**config.mk**
```make
export PLATFORM = asap7
export DESIGN_NAME = mp_add_ctrl
export DESIGN_NICKNAME = d
export VERILOG_FILES = /design/src/rtl/mp_add_pkg.sv /design/src/rtl/mp_add_word.sv /design/src/rtl/mp_add_ctrl.sv
export SDC_FILE = /design/constraint.sdc
export NUM_CORES = 1
export LEC_CHECK = 0
export BUFFER_PORTS_ARGS = -buffer_cell BUFx2_ASAP7_75t_R
export CAP_MARGIN = 20
export CORE_MARGIN = 0.75
export CORE_UTILIZATION = 39
export CORNER = BC
export DETAILED_ROUTE_END_ITERATION = 6
export PLACE_DENSITY = 0.62
export RECOVER_POWER = 50
export SYNTH_ARGS = -nofsm -noshare
export SYNTH_HDL_FRONTEND = slang
export SYNTH_HIERARCHICAL = 1
export SYNTH_MINIMUM_KEEP_SIZE = 0
export SYNTH_SLANG_ARGS = --single-unit
```
**constraint.sdc**
```tcl
# times in ps, capacitances in fF
create_clock -name clk -period 590 [get_ports clk]
set_clock_uncertainty 20 [all_clocks]
set_input_delay 59 -clock clk [delete_from_list [all_inputs] [get_ports clk]]
set_output_delay 59 -clock clk [all_outputs]
set_load 2 [all_outputs]
```
**src/rtl/mp_add_pkg.sv**
```systemverilog
// mp_add_pkg: shared state encoding and default sizing for the multi-word adder.
`default_nettype none

package mp_add_pkg;
  localparam int N_DEF     = 8;
  localparam int WORDS_DEF = 4;

  typedef enum logic [1:0] {
    IDLE = 2'd0,
    ADD  = 2'd1,
    DONE = 2'd2
  } state_t;
endpackage

`default_nettype wire

```
**src/rtl/mp_add_word.sv**
```systemverilog
// mp_add_word: combinational N-bit ripple-carry adder; c_msb is the carry into the MSB.
`default_nettype none

module mp_add_word
  import mp_add_pkg::*;
#(
  parameter int N = N_DEF
) (
  input  logic [N-1:0] a,
  input  logic [N-1:0] b,
  input  logic         ci,
  output logic [N-1:0] s,
  output logic         co,
  output logic         c_msb
);
  logic [N:0] c;

  assign c[0] = ci;

  for (genvar i = 0; i < N; i++) begin : g_bit
    assign s[i]   = a[i] ^ b[i] ^ c[i];
    assign c[i+1] = (a[i] & b[i]) | (c[i] & (a[i] ^ b[i]));
  end

  assign co    = c[N];
  assign c_msb = c[N-1];
endmodule

`default_nettype wire

```
**src/rtl/mp_add_ctrl.sv**
```systemverilog
// mp_add_ctrl: word-serial multi-precision adder, one word per cycle through a single adder.
// Optional signed-overflow output ovf is enabled by defining MP_ADD_OVF_EN.
`default_nettype none

module mp_add_ctrl
  import mp_add_pkg::*;
#(
  parameter int N     = N_DEF,
  parameter int WORDS = WORDS_DEF
) (
  input  logic             clk,
  input  logic             rst_n,
  input  logic             in_valid,
  output logic             in_ready,
  input  logic [N*WORDS-1:0] a,
  input  logic [N*WORDS-1:0] b,
  input  logic             cin,
  output logic             out_valid,
  input  logic             out_ready,
  output logic [N*WORDS-1:0] sum,
  output logic             cout,
  output logic             busy
`ifdef MP_ADD_OVF_EN
  ,
  output logic             ovf
`endif
);
  localparam int IDX_W = $clog2(WORDS);
  localparam logic [IDX_W-1:0] LAST_IDX = IDX_W'(WORDS - 1);

  state_t             state, state_nxt;
  logic [N*WORDS-1:0] a_q, b_q;
  logic               carry;
  logic [IDX_W-1:0]   idx;
  logic               accept, last, handshake;
  logic [N-1:0]       w_a, w_b, w_s;
  logic               w_co;
`ifdef MP_ADD_OVF_EN
  logic               w_cmsb;
`endif

  assign accept    = in_valid && in_ready && (state == IDLE);
  assign last      = (state == ADD) && (idx == LAST_IDX);
  assign handshake = out_valid && out_ready;
  assign busy      = (state != IDLE);

  // One shared word adder, steered by the word index.
  assign w_a = a_q[idx*N +: N];
  assign w_b = b_q[idx*N +: N];

  mp_add_word #(.N(N)) u_word (
    .a     (w_a),
    .b     (w_b),
    .ci    (carry),
    .s     (w_s),
    .co    (w_co),
`ifdef MP_ADD_OVF_EN
    .c_msb (w_cmsb)
`else
    .c_msb ()
`endif
  );

  always_comb begin
    state_nxt = state;
    case (state)
      IDLE:    if (accept) state_nxt = ADD;
      ADD:     if (last) state_nxt = DONE;
      DONE:    if (handshake) state_nxt = IDLE;
      default: state_nxt = IDLE;
    endcase
  end

  always_ff @(posedge clk or negedge rst_n) begin
    if (!rst_n) state <= IDLE;
    else        state <= state_nxt;
  end

  always_ff @(posedge clk or negedge rst_n) begin
    if (!rst_n) begin
      in_ready  <= 1'b0;
      out_valid <= 1'b0;
      a_q       <= '0;
      b_q       <= '0;
      sum       <= '0;
      cout      <= 1'b0;
      carry     <= 1'b0;
      idx       <= '0;
`ifdef MP_ADD_OVF_EN
      ovf       <= 1'b0;
`endif
    end else begin
      // Registered ready: drops on the accept edge, so back-to-back accepts are impossible.
      in_ready <= (state_nxt == IDLE);
      if (accept) begin
        a_q   <= a;
        b_q   <= b;
        carry <= cin;
        idx   <= '0;
      end else if (state == ADD) begin
        sum[idx*N +: N] <= w_s;
        carry           <= w_co;
        if (last) begin
          cout      <= w_co;
          out_valid <= 1'b1;
`ifdef MP_ADD_OVF_EN
          ovf       <= w_cmsb ^ w_co;
`endif
        end else begin
          idx <= idx + 1'b1;
        end
      end else if (handshake) begin
        out_valid <= 1'b0;
      end
    end
  end
endmodule

`default_nettype wire

```
==> results.toml, run 1 <==
[outcome]
status = "completed"

[yosys]
synth_top_area_cell = "DFFASRHQNx1"
synth.yosys.warnings = 33
synth_top_area_share_pct = 48.5
syn_area_um2 = 81.3
ys_types = 27
synthTopCellsByArea = "DFFASRHQNx1 (49%), AND4x1 (8.9%), AO21x1 (7.9%)"
syn_inst = 586
seq_area_frac_synth_pct = 48.5
ys_seq_elements = 104
synth.avg_cell_area_um2 = 0.139
synth-main-ff-cell = "DFFASRHQNx1"
ys_async_sr_fraction_pct = 100

[cts]
cts.sinks = 104
cts_resized = 0
clk_latency_ps = 50
path_clk_slew_ps = 21
post-cts-setup-buffers = 0
cts_max_level = 3
root_buffer = "BUFx4"
cts_hold_buffers = 0
cts_buffers = 9
cts.path.max_buffers = 2
cts_tree = "done"

[drt]
wl_per_cell_um = 1.96
ant_nets = 0
first_pass_iters = 3
vias = 5870
drt_iter0_markers = 129
drt_wl_total_mm = 1.71
vias_per_cell = 6.72
remaining_drc_errors = 0

[timing]
setup_ws_ps = 77.6
finalCritPeriodShare_pct = 86.8
min_period_ps = 512
slew_headroom_pct = 17.8
fin_tns_setup_ps = 0
report.final.slew_viol_count = 0
worstMarginPinSlew_ps = 263
setup_violations = 0
hold_violations = 0
rsz0062_at_grt = "false"
fmax_mhz = 1950

[grt]
grt_pass1_vias = 5599
grt_start_max_net_pins = 65
grt_overflow_total = 0
grt_first_pass_wirelength_mm = 2.72
grt_use_total_pct = 8.56

[pwr]
leakagePower_uw = 0.0411
total_power_uw = 1710
power_density_nw_per_um2 = 18000
peakVddDrop_mv = 5.86

[worst_setup_path]
critPathArrivalTime_ps = 529
cp-start-kind = "register"
crit_fanout = 30
cp-end-kind = "register"
cpMaxStageDelayCell = "DFFASRHQNx1"
crit_path_cell_trace = "BUFx3 -> NAND2x1 -> OA211x2 -> AO21x1 -> FAx1 -> INVx3 -> FAx1 -> INVx3 -> FAx1 -> INVx3 -> FAx1 -> INVx3 -> FAx1 -> INVx3 -> FAx1 -> INVx3 -> FAx1 -> INVx3 -> AND5x1 -> AO21x1"
worstSetupPathType = "reg2reg"
cp.required_ps = 606
cp_slowest_stage_delay_ps = 87

[final_layout]
finalNonFillerCells = 873
diodes = 0
final_common_cell = "INVx1"
layout_common_cells = "INVx1 (108), BUFx2 (105), DFFASRHQNx1 (104), TIEHIx1 (104), AO21x1 (73)"
final_nets = 839
area_growth_pct = 16.5
drive_above_1_share_pct = 29.9

[place]
io_buffers = 104
gp_congestion = 0.564
placed_cells = 857
dp_hpwl_mm = 1.28
place_ws_ps = 82.5

[die]
die-area_um2 = 254
initial_core_util_pct = 39.4
die_w_um = 15.9
die_y_um = 15.9
core_um2 = 206
io_pins = 105
rows = 53

[job]
drv_cap = 0

[min_path]
hp-class = "in2reg"
cells by family after synthesis:
| kind of cell | synth area share, % |
|---|---|
| AO/OA/AOI/OAI | 18.8 |
| adder cells (fa/ha/maj) | 2.01 |
| buffers and inverters | 12.9 |
| flip-flops | 48.5 |
| other | 0.0538 |
| AND/OR/NAND/NOR | 17.7 |
synth_stat cells (3+ instances only):
cell	instances
AO21x2	55
AO21x1	73
OR4x1	7
OA211x2	18
NOR2x1	17
INVx3	16
OA21x2	4
BUFx6f	7
AND4x1	71
INVx1	108
FAx1	8
NAND2x1	16
AND5x1	24
AND3x1	3
DFFASRHQNx1	104
BUFx2	43
worst paths after layout:
path | slack, ps | end | cells after the start | start
setup / recovery | 78 | sum[15] | 20 | idx[0]
hold / removal | 10 | a_q[2] | 3 | a[2]
setup reg to reg | 78 | sum[15] | 20 | idx[0]
hold reg to reg | 20 | sum[0] | 1 | sum[0]
max in group asynchronous | 393 | a_q[3] | 2 | rst_n
min in group asynchronous | 13 | sum[19] | 1 | rst_n
state kept, by name (all words and copies together), names as in the netlist:
name / count
cout: 1
carry: 1
b_q: 32
out_valid: 1
sum: 32
idx: 2
in_ready: 1
state: 2
a_q: 32
power by group:
part           switching (uW)  internal [uW]
logic                     605            439
registers                67.9            437
clock network            87.1           70.3
total                     759            946
routing by layer:
layer,wire length (um),global-route usage [%],vias up
M7,0,0,-
M6,0,0,0
M5,58,2.63,0
M4,139,1.88,64
M3,865,17.7,324
M2,645,19.5,3259
M1,-,-,2223
critical path: cells and delay by family (launching register included):
family | cells | cell delay [ps]
buffers and inverters | 8 | 106
adders and majority gates | 7 | 180
DFF | 1 | 87
AOI/OAI and AO/OA | 3 | 60
and+or+nand+nor | 2 | 39
layout make-up:
class	count	area, um2
Fill cell	1110	112
Sequential cell	104	39.4
Multi-Input combinational cell	304	31.3
Timing Repair Buffer	114	8.44
Inverter	125	5.99
Tie cell	104	4.55
Tap cell	106	3.09
Clock buffer	13	1.62
Clock inverter	3	0.262
stage by stage:
step,hold WS [ps],cell area (um2),util [%]
after CTS,7.63,94.7,45.9
after global placement,19.6,92.8,45.0
final,9.54,94.7,45.9
after floorplan,18.2,85.8,-
after detailed placement,19.8,92.8,45.0
after global routing,5.74,94.7,45.9
Power figures use the tool's default switching activity.
==> run 2: changes to the inputs <==
--- a/config.mk
+++ b/config.mk
@@ -5,14 +5,16 @@
 export SDC_FILE = /design/constraint.sdc
 export NUM_CORES = 1
 export LEC_CHECK = 0
+export ABC_AREA = 1
 export BUFFER_PORTS_ARGS = -buffer_cell BUFx2_ASAP7_75t_R
 export CAP_MARGIN = 20
 export CORE_MARGIN = 0.75
 export CORE_UTILIZATION = 39
 export CORNER = BC
 export DETAILED_ROUTE_END_ITERATION = 6
-export PLACE_DENSITY = 0.62
+export PLACE_DENSITY = 0.63
 export RECOVER_POWER = 50
+export SLEW_MARGIN = 25
 export SYNTH_ARGS = -nofsm -noshare
 export SYNTH_HDL_FRONTEND = slang
 export SYNTH_HIERARCHICAL = 1
==> constraint.sdc (replaced) <==
# times in ps, capacitances in fF
create_clock -name clk -period 590 [get_ports clk]
set_clock_uncertainty 20 [all_clocks]
set_input_delay 29.5 -clock clk [delete_from_list [all_inputs] [get_ports clk]]
set_output_delay 29.5 -clock clk [all_outputs]
set_load 2 [all_outputs]
==> run 2 against run 1 <==
The flow now finishes with violations (hold timing). Critical path depth grew 2. Combinational power grew 13%. Area after synthesis shrank 5.5%. Synthesized cell count shrank 7.5%. Design area grew 11%. Critical endpoint is now sum[23]. Via count is essentially flat. Register-to-register slack gained 9 ps. Wire length shrank 4.7%. Worst hold slack lost 12 ps. Die area shrank 5.0%.
==> results.toml, run 2 <==
[yosys]
seq_area_frac_synth_pct = 51.3
synth.yosys.warnings = 33
synth_top_area_cell = "DFFASRHQNx1"
syn_area_um2 = 76.8
synth-main-ff-cell = "DFFASRHQNx1"
ys_types = 23
synth_most_common_cell = "INVx1"
synth.avg_cell_area_um2 = 0.142
ys_seq_elements = 104
ys_async_sr_fraction_pct = 100
synthTopCellsByCount = "INVx1 (111), DFFASRHQNx1 (104), NOR2x1 (100)"
synthTopCellsByArea = "DFFASRHQNx1 (51%), NOR2x1 (11%), AO21x1 (10%)"
syn_inst = 542
synth_top_area_share_pct = 51.3

[place]
place_ws_ps = 92.8
placed_area_um2 = 89.4
placed_cells = 828
dp_hpwl_mm = 1.14
io_buffers = 104
gp_congestion = 0.559

[worst_setup_path]
crit_fanout = 17
crit_path_cell_trace = "NOR2x2 -> AOI22x1 -> NAND2x1 -> FAx1 -> INVx3 -> FAx1 -> INVx3 -> FAx1 -> INVx3 -> FAx1 -> INVx3 -> FAx1 -> INVx3 -> FAx1 -> INVx3 -> FAx1 -> INVx3 -> FAx1 -> INVx3 -> INVx1 -> NOR2x1 -> AO21x2"
cp-end-kind = "register"
cp-start-kind = "register"
worstSetupPathType = "reg2reg"
critPathArrivalTime_ps = 520
cp.required_ps = 606
cpMaxStageDelayCell = "DFFASRHQNx1"
cp_slowest_stage_delay_ps = 69

[final_layout]
num-fill-cells = 1020
finalNonFillerCells = 1043
diodes = 0
final_nets = 1014
fin_area_um2 = 105
reg_top3 = "a_q (32), b_q (32), sum (32)"
drive_above_1_share_pct = 38.2
multi_input_comb_area_um2 = 28.3
final_common_cell = "BUFx2"
layout_common_cells = "BUFx2 (307), INVx1 (111), DFFASRHQNx1 (104), TIEHIx1 (104), NOR2x1 (100)"
seqCellArea_um2 = 39.4
area_growth_pct = 37.3

[timing]
setup_ws_ps = 86.3
min_period_ps = 504
hold_ws_ps = -2.04
fmax_mhz = 1990
rsz0062_at_grt = "false"
worstMarginPinSlew_ps = 205
finalCritPeriodShare_pct = 85.4
setup_violations = 0
hold_violations = 4
slew_headroom_pct = 35.9
fin_tns_setup_ps = 0
report.final.slew_viol_count = 0

[grt]
grt_start_max_net_pins = 78
grt_pass1_vias = 5620
grt_overflow_total = 0
grt_use_total_pct = 8.45
grt_first_pass_wirelength_mm = 2.66

[drt]
wl_per_cell_um = 1.56
ant_nets = 0
first_pass_iters = 3
vias = 5872
vias_per_cell = 5.63
remaining_drc_errors = 0
drt_iter0_markers = 156
drt_wl_total_mm = 1.63

[job]
drv_cap = 0

[cts]
cts.path.max_buffers = 2
cts_max_level = 3
post-cts-setup-buffers = 0
path_clk_slew_ps = 22
cts_hold_buffers = 171
cts_resized = 0
cts.sinks = 104
cts_tree = "done"
cts_buffers = 9
root_buffer = "BUFx4"
clk_latency_ps = 50

[die]
core_um2 = 193
io_pins = 105
die_y_um = 15.5
rows = 51
die-area_um2 = 241
die_w_um = 15.5
initial_core_util_pct = 39.9

[outcome]
status = "finished, violations left"
violations = "hold timing"

[pwr]
leakagePower_uw = 0.0469
power_density_nw_per_um2 = 17500
peakVddDrop_mv = 5.43

[min_path]
hp-class = "in2async"
==> run 2: cell count changes in the layout (fill, tap and decap cells not counted), sizes merged, moves of 3 or more <==
| cell | previous run | this run |
|---|---|---|
| AOI22 | 0 | 32 |
| NAND2 | 16 | 29 |
| INV | 128 | 134 |
| AO21 | 128 | 96 |
| OA21 | 4 | 1 |
| OR4 | 7 | 0 |
| BUF | 127 | 319 |
| NOR2 | 17 | 105 |
| OAI21 | 0 | 5 |
| AND4 | 71 | 0 |
| OA211 | 18 | 0 |
| AND5 | 24 | 0 |
==> run 2: path summary, 6_finish.rpt <==
| kind | from | to | slack, ps | depth (start not counted) |
|---|---|---|---|---|
| worst min register to register | out_valid | out_valid | 22 | 1 |
| max in group asynchronous | rst_n | carry | 415 | 3 |
| worst min-delay path | rst_n | b_q[4] | -2 | 2 |
| worst max-delay path | idx[0] | sum[23] | 86 | 22 |
| worst max register to register | idx[0] | sum[23] | 86 | 22 |
| min in group clk | out_ready | state[1] | 4 | 6 |
==> run 2: worst max-delay path: cells and delay by family, from the launching register on <==
| family | cells | cell delay [ps] |
|---|---|---|
| adders and majority gates | 8 | 202 |
| buffers and inverters | 9 | 79 |
| and+or+nand+nor | 3 | 72 |
| DFF | 1 | 69 |
| AOI/OAI and AO/OA | 2 | 39 |
==> run 2: layer usage <==
metal | track usage (%) | wire (um) | vias up
M4 | 2.27 | 141 | 49
M5 | 1.89 | 36 | 0
M7 | 0 | 0 | -
M1 | - | - | 2310
M6 | 0 | 0 | 0
M2 | 20.0 | 630 | 3202
M3 | 17.2 | 819 | 311
==> run 2: cells by family (layout without fill, tap and decap cells) <==
family / after synthesis / count (layout) / share of synthesized area [%]
buffers and inverters: 157 / 453 / 11.8
AOI/OAI and AO/OA: 136 / 136 / 18.4
and+or+nand+nor: 136 / 136 / 16.3
DFF: 104 / 104 / 51.3
adders and majority gates: 8 / 8 / 2.13
other: 1 / 104 / 0.0569
==> run 2: stage by stage <==
| stage | util, % | total power, uW |
|---|---|---|
| after detailed placement | 46.4 | 1590 |
| after global routing | 54.8 | 1930 |
| after floorplan | - | 1450 |
| after global placement | 46.4 | 1580 |
| final | 54.8 | 1850 |
| after CTS | 53.7 | 1830 |
==> run 2: cell type report <==
cell class	count	share of cell area (%)
inverter	131	5.96
tap	102	2.82
multi-input combinational	280	26.8
clock buffer	12	1.18
timing repair buffer	307	21.3
clock inverter	3	0.207
sequential	104	37.4
tie	104	4.31
==> run 2: where the power goes <==
| group | switching, uW | internal (uW) | leakage (uW) |
|---|---|---|---|
| registers | 92.4 | 449 | 0.0119 |
| clock network | 85.7 | 51.3 | 0.00107 |
| logic | 668 | 499 | 0.0339 |
==> run 3: changes to the inputs <==
==> constraint.sdc (replaced) <==
# times in ps, capacitances in fF
create_clock -name clk -period 466 [get_ports clk]
set_clock_uncertainty 20 [all_clocks]
set_input_delay 23.3 -clock clk [delete_from_list [all_inputs] [get_ports clk]]
set_output_delay 23.3 -clock clk [all_outputs]
set_load 2 [all_outputs]
==> run 3 against run 2 <==
The run now ends clean. Sequential share of layout area down 2.2 points. Register-to-register slack worse by 73 ps. Critical path depth up 2. Wire length up 5.3%. Combinational power up 32%. Largest cell class unchanged.
==> results.toml, run 3 (synthesized netlist as in run 2, its figures left out) <==
[outcome]
status = "completed"

[timing]
hold_violations = 0
report.final.slew_viol_count = 0
fmax_mhz = 2210
rsz0062_at_grt = "true"
worstMarginPinSlew_ps = 142
fin_tns_setup_ps = 0
setup_violations = 0
slew_headroom_pct = 55.6
finalCritPeriodShare_pct = 97.1
min_period_ps = 452

[grt]
grt_start_max_net_pins = 65
grt_use_total_pct = 8.46
grt_pass1_vias = 5768
grt_first_pass_wirelength_mm = 2.66
grt_overflow_total = 0

[cts]
cts_max_level = 3
cts.path.max_buffers = 2
path_clk_slew_ps = 22
root_buffer = "BUFx4"
cts_tree = "done"
clk_latency_ps = 50
cts_buffers = 9
cts.sinks = 104

[die]
initial_core_util_pct = 39.9
die_w_um = 15.5
core_um2 = 193
die_y_um = 15.5
rows = 51
die-area_um2 = 241
io_pins = 105

[worst_setup_path]
cp-start-kind = "register"
reg2reg_setup_slack_ps = 14
cp.required_ps = 482
critPathArrivalTime_ps = 469
cp-end-kind = "register"
r2r_cells = 24
worstSetupPathType = "reg2reg"
crit_fanout = 5

[final_layout]
final_nets = 1097
multi_input_comb_area_um2 = 28.3
reg_top3 = "a_q (32), b_q (32), sum (32)"
num-fill-cells = 991
layout_common_cells = "BUFx2 (376), INVx1 (110), DFFASRHQNx1 (104), TIEHIx1 (104), NOR2x1 (100)"
final_common_cell = "BUFx2"
diodes = 0
seqCellArea_um2 = 39.4
drive_above_1_share_pct = 43.3
area_growth_pct = 46.0

[drt]
first_pass_iters = 4
drt_wl_total_mm = 1.71
vias = 6238
m2_length_um = 634
vias_per_cell = 5.54
wl_per_cell_um = 1.52
wl_m3_um = 918
ant_nets = 0
remaining_drc_errors = 0
drt_iter0_markers = 97
wl_m4_um = 124

[job]
drv_cap = 0

[place]
dp_hpwl_mm = 1.18
io_buffers = 104
gp_congestion = 0.545

[pwr]
peakVddDrop_mv = 7.35
total_power_uw = 2410
leakagePower_uw = 0.0514
power_density_nw_per_um2 = 21500

[min_path]
hold_depth = 5
hp-class = "in2reg"
==> run 3: critical path: stages, from the launching register on <==
cell	delay [ps]
DFFASRHQNx1	45
BUFx6f	19
INVx3	7
NOR2x2	10
AOI22x1	15
NAND2x1	12
FAx1	25
INVx3	9
FAx1	22
INVx3	9
FAx1	22
INVx3	9
FAx1	23
INVx3	9
FAx1	23
INVx3	9
FAx1	23
INVx3	9
FAx1	23
INVx3	9
FAx1	45
INVx3	11
INVx3	9
NOR2x1	9
AO21x2	14
==> run 3: where the power goes <==
part	switching (uW)	total [uW]	internal (uW)
clock network	112	195	82.8
registers	108	676	568
logic	877	1540	665
total	1100	2410	1320
==> run 3: final cells by class <==
cell class | instances | area share, %
tie | 104 | 4.06
clock buffer | 12 | 1.30
multi-input combinational | 280 | 25.2
tap | 102 | 2.65
inverter | 131 | 5.63
timing repair buffer | 390 | 25.7
sequential | 104 | 35.1
clock inverter | 4 | 0.273
==> run 3: path summary, 6_finish.rpt <==
kind	startpoint	to
hold / removal	a[0]	a_q[0]
hold reg to reg	out_valid	out_valid
setup / recovery	idx[0]	sum[23]
setup reg to reg	idx[0]	sum[23]
min in group asynchronous	rst_n	sum[18]
max in group asynchronous	rst_n	idx[1]
==> run 3: timing repair <==
item,4_1_cts,5_1_grt
pin swaps,0,9
hold endpoints to repair,85,141
hold buffers,171,97
setup buffers,3,4
resized for setup,0,5
setup endpoints to repair,4,4
==> run 3: through the flow <==
stage / instance area [um2] / util, % / std cells / setup WS [ps] / hold slack (ps)
after floorplan: 81.4 / - / 645 / 1.68 / -13.6
after global placement: 90.0 / 46.7 / 834 / 2.02 / 18.1
after detailed placement: 90.0 / 46.7 / 834 / -3.35 / 18.1
after CTS: 105 / 54.3 / 1024 / 8.68 / -36.2
after global routing: 112 / 58.2 / 1127 / -4.14 / -0.0410
final: 112 / 58.2 / 1127 / 13.6 / 1.83
==> run 3: metal layers <==
layer	share of wire (%)	global-route usage, %	vias up
M7	0	0	-
M6	0	0	0
M5	2.2	2.28	0
M4	7.2	1.83	57
M3	54	18.0	310
M2	37	19.1	3393
M1	-	-	2478
